<file path="src/rtl/mem_arbiter.sv">
// Round-robin arbiter sharing one fixed-latency memory port between a fetch
// requester and a data requester; one transaction in flight at a time.
module mem_arbiter #(
    parameter int ADDRSIZE = 8,
    parameter int WORDSIZE = 64,
    parameter int MEMLAT   = 2
) (
    input  logic                clk,
    input  logic                rst,
    input  logic                i_req,
    input  logic [ADDRSIZE-1:0] i_addr,
    output logic                i_gnt,
    output logic                i_rvalid,
    output logic [WORDSIZE-1:0] i_rdata,
    input  logic                d_req,
    input  logic                d_we,
    input  logic [ADDRSIZE-1:0] d_addr,
    input  logic [WORDSIZE-1:0] d_wdata,
    output logic                d_gnt,
    output logic                d_rvalid,
    output logic [WORDSIZE-1:0] d_rdata,
    output logic                m_en,
    output logic                m_wren,
    output logic [ADDRSIZE-1:0] m_addr,
    output logic [WORDSIZE-1:0] m_d,
    input  logic [WORDSIZE-1:0] m_q
);
    localparam logic [3:0] LAT = 4'(MEMLAT);

    typedef enum logic [1:0] {
        IDLE = 2'd0,
        WAIT = 2'd1,
        DONE = 2'd2
    } state_t;

    state_t     state_r;
    logic [3:0] cnt_r;
    logic       sel_d_r;
    logic       we_r;
    logic       last_d_r;
    logic       pick_d_s;

    // Winner select: a lone requester always wins; on a tie data wins unless it won last.
    always_comb begin
        pick_d_s = 1'b0;
        if (d_req && (!i_req || !last_d_r)) begin
            pick_d_s = 1'b1;
        end else begin
            pick_d_s = 1'b0;
        end
    end

    // Transaction sequencing, latency count and all registered outputs.
    always_ff @(posedge clk or posedge rst) begin
        if (rst) begin
            state_r  <= IDLE;
            cnt_r    <= 4'd0;
            sel_d_r  <= 1'b0;
            we_r     <= 1'b0;
            last_d_r <= 1'b0;
            i_gnt    <= 1'b0;
            d_gnt    <= 1'b0;
            i_rvalid <= 1'b0;
            d_rvalid <= 1'b0;
            i_rdata  <= {WORDSIZE{1'b0}};
            d_rdata  <= {WORDSIZE{1'b0}};
            m_en     <= 1'b0;
            m_wren   <= 1'b0;
            m_addr   <= {ADDRSIZE{1'b0}};
            m_d      <= {WORDSIZE{1'b0}};
        end else begin
            i_gnt    <= 1'b0;
            d_gnt    <= 1'b0;
            i_rvalid <= 1'b0;
            d_rvalid <= 1'b0;
            case (state_r)
                IDLE: begin
                    if (i_req || d_req) begin
                        state_r  <= WAIT;
                        cnt_r    <= LAT;
                        sel_d_r  <= pick_d_s;
                        last_d_r <= pick_d_s;
                        m_en     <= 1'b1;
                        if (pick_d_s) begin
                            d_gnt  <= 1'b1;
                            we_r   <= d_we;
                            m_wren <= d_we;
                            m_addr <= d_addr;
                            m_d    <= d_wdata;
                        end else begin
                            i_gnt  <= 1'b1;
                            we_r   <= 1'b0;
                            m_wren <= 1'b0;
                            m_addr <= i_addr;
                            m_d    <= {WORDSIZE{1'b0}};
                        end
                    end else begin
                        state_r <= IDLE;
                    end
                end
                WAIT: begin
                    // Memory output is valid during the last WAIT cycle.
                    if (cnt_r == 4'd1) begin
                        state_r <= DONE;
                        cnt_r   <= 4'd0;
                        m_en    <= 1'b0;
                        m_wren  <= 1'b0;
                        m_addr  <= {ADDRSIZE{1'b0}};
                        m_d     <= {WORDSIZE{1'b0}};
                        if (sel_d_r) begin
                            d_rvalid <= 1'b1;
                            if (!we_r) begin
                                d_rdata <= m_q;
                            end else begin
                                d_rdata <= d_rdata;
                            end
                        end else begin
                            i_rvalid <= 1'b1;
                            i_rdata  <= m_q;
                        end
                    end else begin
                        cnt_r <= cnt_r - 4'd1;
                    end
                end
                DONE: begin
                    state_r <= IDLE;
                end
                default: begin
                    state_r <= IDLE;
                end
            endcase
        end
    end

endmodule

</file>
<file path="config.mk">
export PLATFORM = ihp-sg13g2
export DESIGN_NAME = mem_arbiter
export DESIGN_NICKNAME = d
export VERILOG_FILES = /design/src/rtl/mem_arbiter.sv
export SDC_FILE = /design/constraint.sdc
export NUM_CORES = 1
export LEC_CHECK = 0
export BUFFER_PORTS_ARGS = -buffer_cell sg13g2_buf_4
export CAP_MARGIN = 20
export CORE_MARGIN = 20
export CORE_UTILIZATION = 45
export DETAILED_ROUTE_END_ITERATION = 7
export GPL_TIMING_DRIVEN = 0
export PLACE_DENSITY = 0.78
export SLEW_MARGIN = 25
export SYNTH_ARGS = -nofsm -noshare
export SYNTH_HDL_FRONTEND = slang
export SYNTH_SLANG_ARGS = --single-unit
</file>
<file path="constraint.sdc">
create_clock -name clk -period 3.7 [get_ports clk]
set_input_delay 0 -clock clk [delete_from_list [all_inputs] [get_ports clk]]
set_output_delay 0 -clock clk [all_outputs]
set_load 0.01 [all_outputs]
</file>
# After elaboration in Yosys (flattened, before gate mapping)
# Cells that the tools add are included.
# classes
n_addsub	1
eq_ne	4
n_mux	33
bitwise	2
n_reduce_logical	12
# ops
cell	n
64-bit two-way mux	3
64-bit one-hot mux with 2 select lines	1
8-bit two-way mux	3
1-bit two-way mux	18
8-bit one-hot mux with 2 select lines	1
4-bit two-way mux	2
4-bit one-hot mux with 2 select lines	1
3-bit AND reduction	2
4-bit by 1-bit == test with 1-bit output (second input constant)	1
2-bit inequality test (second input constant)	2
1-bit one-hot mux with 2 select lines	2
2-bit one-hot mux with 2 select lines	1
2-bit AND reduction	2
4-bit AND reduction	1
4-bit by 1-bit subtractor with 4-bit output (second input constant)	1
2-bit by 1-bit == test with 1-bit output (second input constant)	1
1-bit zero test	2
2-bit zero test	1
1-bit logical OR	2
2-bit two-way mux	1
1-bit NOT	2
2-bit nonzero test	1
1-bit logical AND	1
# word_totals
reg_bits	214
inputBits	149
elab_cells	66

# Depth between registers and ports, before layout
# Gate-level depths: netlist of the first run.
# logic_depth
ltp_word	7
ltp_mapped	7
ltp_nobuf	5

# Least setup slack after synthesis of the first run
# No wires, ideal clock.
# synth_timing
kind	flip-flop to flip-flop
from	register state_r[1]
to	register d_rdata[0]
setup_ps	118
arrival_ps	1041
slack_ps	2541
path_stages_with_launch	8
synth_period_minus_slack_ps	1159
cell_sequence	dfrbpq_1 > nand2b_2 > or4_1 > inv_4 > nand3b_1 > buf_8 > buf_16 > mux2_1
# synth_via
elab_chain_cells	2
# synth_rtl
item	line_no	source
from (decl)	36	state_t state_r;
from (signal assigned)	56	state_r <= IDLE;
from (signal assigned)	79	state_r <= WAIT;
from (signal assigned)	98	state_r <= IDLE;
2-bit by 1-bit == test with 1-bit output	76	case (state_r)
4-bit AND reduction (no line)	-	
to (signal assigned)	66	d_rdata <= {WORDSIZE{1'b0}};
to (signal assigned)	113	d_rdata <= m_q;
to (signal assigned)	115	d_rdata <= d_rdata;
to (decl)	21	output logic [WORDSIZE-1:0] d_rdata,
# Every way passes these cells.
# A chain may end at the register's enable or synchronous reset.

# Worst setup path in the final report of the first run
# layout_timing
from	register state_r[1]
to	register d_rdata[45]
# Same word-level chain as after synthesis.

==> results of run 1 <==
## cells by family (layout without fill, tap and decap cells)
logic type	count (synthesis)	after routing	share of synthesized area, %
AO/OA/AOI/OAI	90	90	5.45
AND/OR/NAND/NOR	86	86	4.46
multiplexers	128	128	15.1
flip-flops	214	214	68.3
buffers and inverters	110	712	6.67
## layout make-up
class / instances / area [µm²]
Fill cell: 1186 / 8670
Timing Repair Buffer: 568 / 8030
Clock inverter: 1 / 7.26
Clock buffer: 33 / 1390
Buffer: 33 / 599
Sequential cell: 214 / 10500
Inverter: 77 / 426
Multi-Input combinational cell: 304 / 3840
## metrics by stage
step                      worst slack (ns)  hold slack, ns  power [mW]
after floorplan                       1.65          0.0956        5.94
after global placement               0.911           0.160        7.53
after detailed placement              1.74           0.162        7.63
after CTS                             1.73           0.211        9.60
after global routing                  1.63           0.220        10.0
final                                 1.74           0.238        9.64
## power groups by stage
stage / clock (mW) / combinational [mW] / sequential (mW)
5_1_grt: 1.94 / 3.05 / 5.01
3_3_place_gp: 0 / 2.60 / 4.94
2_1_floorplan: 0 / 0.897 / 5.04
4_1_cts: 1.85 / 2.83 / 4.92
3_5_place_dp: 0 / 2.71 / 4.92
6_report: 1.85 / 2.86 / 4.94
## critical path: stages, from the launching register on
cell and delay (ns):
dfrbpq_1 0.19, nand2b_2 0.13, or4_1 0.27, inv_4 0.05
nand3b_1 0.12, buf_8 0.12, buf_1 0.37, buf_16 0.18
buf_1 0.21, mux2_1 0.19
## final timing paths
| path | end | cells past startpoint |
|---|---|---|
| min in group asynchronous | i_rdata[54] | 4 |
| max in group asynchronous | i_rdata[58] | 6 |
| setup reg to reg | d_rdata[45] | 9 |
| hold / removal | m_d[22] | 4 |
| setup / recovery | d_rdata[45] | 9 |
| hold reg to reg | m_d[49] | 2 |
## synth_stat cells
cell      instances  area share (%)
a21o_1            1           0.083
a22oi_1           9            0.64
and2_1            1           0.059
and3_1            2            0.17
buf_1             6            0.28
buf_16            6             1.8
buf_2            14            0.83
buf_4             1           0.095
buf_8             6            0.92
dfrbpq_1        214              68
inv_1            76             2.7
inv_4             1           0.071
mux2_1          128              15
nand2_1          68             3.2
nand2b_1          3            0.18
nand2b_2          1           0.095
nand3_1           2            0.12
nand3b_1          1           0.083
nor2_1            2           0.095
nor2_2            1           0.071
nor3_1            2            0.12
o21ai_1          80             4.7
or3_1             2            0.17
or4_1             1           0.095
## metal layers
layer	up-vias	track usage, %	part of all wire, %
Metal1	3468	-	-
Metal2	3350	29.7	55
Metal3	189	15.7	40
Metal4	0	1.14	5.5
Metal5	-	0	0
## sequential cells by signal, summed over array words and instances, names as in the netlist, 2 cells and up
| signal | flops |
|---|---|
| m_addr | 8 |
| cnt_r | 4 |
| d_rdata | 64 |
| m_d | 64 |
| state_r | 2 |
| i_rdata | 64 |
## what timing repair did
item                                   CTS  global route
setup buffers                            0             0
hold buffers                           147             0
endpoints found under the hold margin  204             0
==> flow_metrics.py, run 1 <==
metrics = {
    "synthesis": {
        "synth_area_um2": 15300,
        "syn_nets": 777,
        "synth_cell_types": 24,
        "netlist_instances": 628,
        "seq_area_frac_synth_pct": 68.3,
        "synth_area_per_cell_um2": 24.4,
        "synth_seq_cells": 214,
        "synth_warnings": 1,
    },
    "die": {
        "die_w_um": 225,
        "initial_core_util_pct": 45.9,
        "core_um2": 33400,
        "dieArea_um2": 50500,
        "io_pins": 355,
        "die_y_um": 225,
        "rows": 48,
        "nWellTaps": 0,
    },
    "power_and_ir_drop": {
        "switching_share_pct": 23.0,
        "comb_power_share_pct": 29.6,
        "p_int_mw": 7.43,
        "p_sw_mw": 2.21,
        "power.density_nw_per_um2": 389,
        "seqPwrFrac_pct": 51.2,
        "clkPwrFrac_pct": 19.2,
        "vdd_ir_drop_max_mv": 7.35,
        "p_leak_nw": 849,
    },
    "cts": {
        "htreeDepth": 2,
        "cts_made_buffers": 32,
        "clock_path_buffers": 3,
        "clock_latency_ns": 0.30,
        "cts.sinks": 214,
        "cts-resized-gates": 0,
        "cts_tree": "built",
        "clockRootBuffer": "buf_8",
        "clk_pin_slew_ns": 0.03,
    },
    "sta": {
        "drv_fanout": 0,
        "skew_ns": 0.0104,
        "fin_crit_sh_pct": 52.9,
        "fmax_ghz": 0.511,
        "worstMarginPinSlew_ns": 0.587,
        "rsz0062_at_grt": "no",
        "slew_headroom_pct": 76.6,
        "finalCriticalPeriod_ns": 1.96,
        "setup_viol": 0,
        "hold_viol": 0,
        "slew_violations": 0,
        "fin_setup_tns_ns": 0,
    },
    "routing": {
        "drc": 0,
        "vias": 7007,
        "wl_um": 43800,
        "viasPerCell": 5.70,
        "ant_nets": 0,
        "drt_iter0_markers": 352,
        "wl_metal3_um": 17400,
        "routedLengthmetal2_um": 23900,
        "wl_per_cell_um": 35.6,
        "drt_first_pass_iters": 4,
        "wl_metal4_um": 2400,
    },
    "layout": {
        "nets": 1379,
        "drive_gt1_share_pct": 34.1,
        "n_antenna_cell": 0,
        "finalNonFillerCells": 1230,
        "final_cell_mix": "355 x buf_4, 214 x dfrbpq_1, 147 x dlygate4sd3_1",
        "final_common_cell": "buf_4",
        "postLayoutCoreUtil_pct": 74.1,
        "final_cell_area_um2": 24800,
        "area_delta_synth_final_pct": 61.4,
    },
    "global_routing": {
        "grt_pass1_vias": 7573,
        "grt_max_degree": 9,
        "grt.total_usage_pct": 11.2,
        "antenna_found_initial": 0,
        "globalRouteOverflowTotal": 0,
        "grt_pass1_wl_um": 63600,
    },
    "placed_design": {
        "dpl.cell_count": 1049,
        "gp_congestion": 0.582,
        "io_buffers": 354,
        "dp_hpwl_um": 31000,
        "dpl_cell_area_um2": 21000,
    },
    "setup_path": {
        "end_kind": "flip-flop",
        "critPathMaxFanout": 8,
        "startpoint_type": "flip-flop",
        "crit_start": "state_r[1]",
        "r2r_setup_slack_ns": 1.74,
        "r2r-start": "state_r[1]",
        "worst-setup-path-type": "reg2reg",
        "critPathRequiredTime_ns": 3.87,
        "worstPathArrival_ns": 2.13,
    },
    "job": {
        "maxCapViolCount": 0,
    },
    "hold_path": {
        "hp-start": "d_wdata[22]",
        "hold_class": "in2reg",
    },
    "outcome": {
        "status": "finished, final reports clean",
    },
}
(Power assumes the default switching activity.)
==> inputs of run 2 (changes only) <==
--- a/config.mk
+++ b/config.mk
@@ -8,10 +8,10 @@
 export BUFFER_PORTS_ARGS = -buffer_cell sg13g2_buf_4
 export CAP_MARGIN = 20
 export CORE_MARGIN = 20
-export CORE_UTILIZATION = 45
+export CORE_UTILIZATION = 50
 export DETAILED_ROUTE_END_ITERATION = 7
 export GPL_TIMING_DRIVEN = 0
-export PLACE_DENSITY = 0.78
+export PLACE_DENSITY = 0.83
 export SLEW_MARGIN = 25
 export SYNTH_ARGS = -nofsm -noshare
 export SYNTH_HDL_FRONTEND = slang
==> constraint.sdc (replaced) <==
create_clock -name clk -period 1.94 [get_ports clk]
set_input_delay 0 -clock clk [delete_from_list [all_inputs] [get_ports clk]]
set_output_delay 0 -clock clk [all_outputs]
set_load 0.01 [all_outputs]
==> run 2 against run 1 <==
Net effect:
- clock power is 92% higher
- worst hold slack worse by 0.18 ns
- sequential power is 92% higher
- clock skew is 0.0021 ns lower
- final cell count hardly changed
- largest power group unchanged
==> flow_metrics.py, run 2 (synthesized netlist as in run 1, its figures left out) <==
metrics = {
    "cts": {
        "cts.sinks": 214,
        "clockRootBuffer": "buf_8",
        "cts_made_buffers": 32,
        "cts_setup_buffers": 0,
        "clk_pin_slew_ns": 0.03,
        "clock_path_buffers": 3,
        "clock_latency_ns": 0.30,
        "htreeDepth": 2,
        "cts_tree": "built",
    },
    "global_routing": {
        "antenna_found_initial": 0,
        "top_usage_layer": "Metal2",
        "grtUsagemetal2_pct": 35.6,
        "globalRouteOverflowTotal": 0,
        "metal3_usage_pct": 18.8,
        "use_metal4_pct": 0.962,
        "grt_pass1_wl_um": 67400,
        "grt_pass1_vias": 7604,
        "grt_max_degree": 9,
        "grt.total_usage_pct": 13.3,
    },
    "sta": {
        "finalCriticalPeriod_ns": 1.80,
        "fmax_ghz": 0.557,
        "setup_viol": 0,
        "fin_crit_sh_pct": 92.5,
        "rsz0062_at_grt": "no",
        "hold_viol": 0,
        "slew_headroom_pct": 87.3,
        "slew_violations": 0,
        "worstMarginPinSlew_ns": 0.317,
        "worst_slack_ns": 0.145,
        "skew_ns": 0.00830,
        "drv_fanout": 0,
    },
    "power_and_ir_drop": {
        "clkPwrFrac_pct": 19.1,
        "seqPwrFrac_pct": 51.0,
        "p_int_mw": 14.2,
        "power_mw": 18.6,
        "p_sw_mw": 4.45,
        "power.density_nw_per_um2": 751,
        "p_leak_nw": 630,
        "switching_share_pct": 23.9,
        "vdd_ir_drop_max_mv": 11.8,
        "comb_power_share_pct": 29.8,
    },
    "layout": {
        "postLayoutCoreUtil_pct": 83.3,
        "drive_gt1_share_pct": 34.2,
        "n_antenna_cell": 0,
        "area_delta_synth_final_pct": 61.4,
        "fill_cells": 819,
        "final_common_cell": "buf_4",
        "finalNonFillerCells": 1229,
        "nets": 1378,
        "top_regs": "d_rdata: 64 flops, i_rdata: 64 flops, m_d: 64 flops",
        "final_cell_mix": "355 x buf_4, 214 x dfrbpq_1, 147 x dlygate4sd3_1",
        "final_cell_area_um2": 24800,
    },
    "placed_design": {
        "gp_congestion": 0.620,
        "dpl.cell_count": 1048,
        "dp_hpwl_um": 31700,
        "dpl_cell_area_um2": 21000,
        "pre_cts_ws_ns": -0.0104,
        "io_buffers": 354,
    },
    "die": {
        "io_pins": 355,
        "dieArea_um2": 46300,
        "initial_core_util_pct": 51.6,
        "rows": 45,
        "core_um2": 29700,
        "die_w_um": 215,
        "nWellTaps": 0,
        "die_y_um": 215,
    },
    "setup_path": {
        "startpoint_type": "flip-flop",
        "critPathRequiredTime_ns": 2.12,
        "critPathMaxFanout": 8,
        "end_kind": "flip-flop",
        "worst-setup-path-type": "reg2reg",
        "worstPathArrival_ns": 1.97,
    },
    "routing": {
        "ant_nets": 0,
        "vias": 7399,
        "wl_um": 47600,
        "drt_first_pass_iters": 4,
        "drc": 0,
        "drt_iter0_markers": 522,
        "viasPerCell": 6.02,
        "wl_per_cell_um": 38.8,
    },
    "outcome": {
        "status": "finished, final reports clean",
    },
    "job": {
        "maxCapViolCount": 0,
    },
    "hold_path": {
        "hold_class": "in2async",
    },
}
[run 2: metrics by stage]
step,setup TNS (ns),hold slack (ns)
3_3_place_gp,0,0.160
3_5_place_dp,-0.0156,0.162
4_1_cts,0,0.0441
5_1_grt,0,0.0567
2_1_floorplan,0,0.0956
6_report,0,0.0621
[run 2: layout make-up]
class / count / area (µm²) / share of cell area, %
Inverter: 77 / 430 / 1.74
Multi-Input combinational cell: 304 / 3840 / 15.5
Clock buffer: 33 / 1390 / 5.60
Timing Repair Buffer: 567 / 8020 / 32.4
Sequential cell: 214 / 10500 / 42.3
Clock inverter: 1 / 7.26 / 0.0293
Buffer: 33 / 599 / 2.42
[run 2: worst paths after layout]
kind	to	slack, ns	cells after the start	start
max	i_rdata[22]	0.14	8	state_r[1]
min	i_rdata[42]	0.06	3	rst
max reg2reg	i_rdata[22]	0.14	8	state_r[1]
min reg2reg	m_d[35]	0.30	2	m_d[35]
max in group asynchronous	i_rdata[39]	1.02	6	rst
min in group clk	m_d[28]	0.25	4	d_wdata[28]
[run 2: worst max-delay path: stages (launching register included)]
cell	delay, ns
dfrbpq_1	0.18
nand2b_2	0.14
or4_1	0.27
nor2_2	0.09
buf_4	0.11
buf_1	0.27
buf_8	0.16
buf_1	0.23
mux2_1	0.22
[run 2: power by group through the flow]
stage / logic [mW] / clock network [mW] / registers, mW
floorplan: 1.71 / 0 / 9.60
global placement: 4.96 / 0 / 9.39
detailed placement: 5.18 / 0 / 9.40
CTS: 5.42 / 3.51 / 9.41
global route: 5.90 / 3.71 / 9.63
finish: 5.55 / 3.56 / 9.49
[run 2: routing by layer]
metal / routed length, µm / part of all wire (%) / vias up
Metal1: - / - / 3463
Metal2: 25800 / 54 / 3648
Metal3: 19200 / 40 / 288
Metal4: 2610 / 5.5 / 0
Metal5: 0 / 0 / -
[run 2: timing repair]
item | in CTS | in global routing
resized for setup | 1 | 0
endpoints found under the setup margin | 44 | 0
endpoints found under the hold margin | 204 | 0
hold buffers | 147 | 0
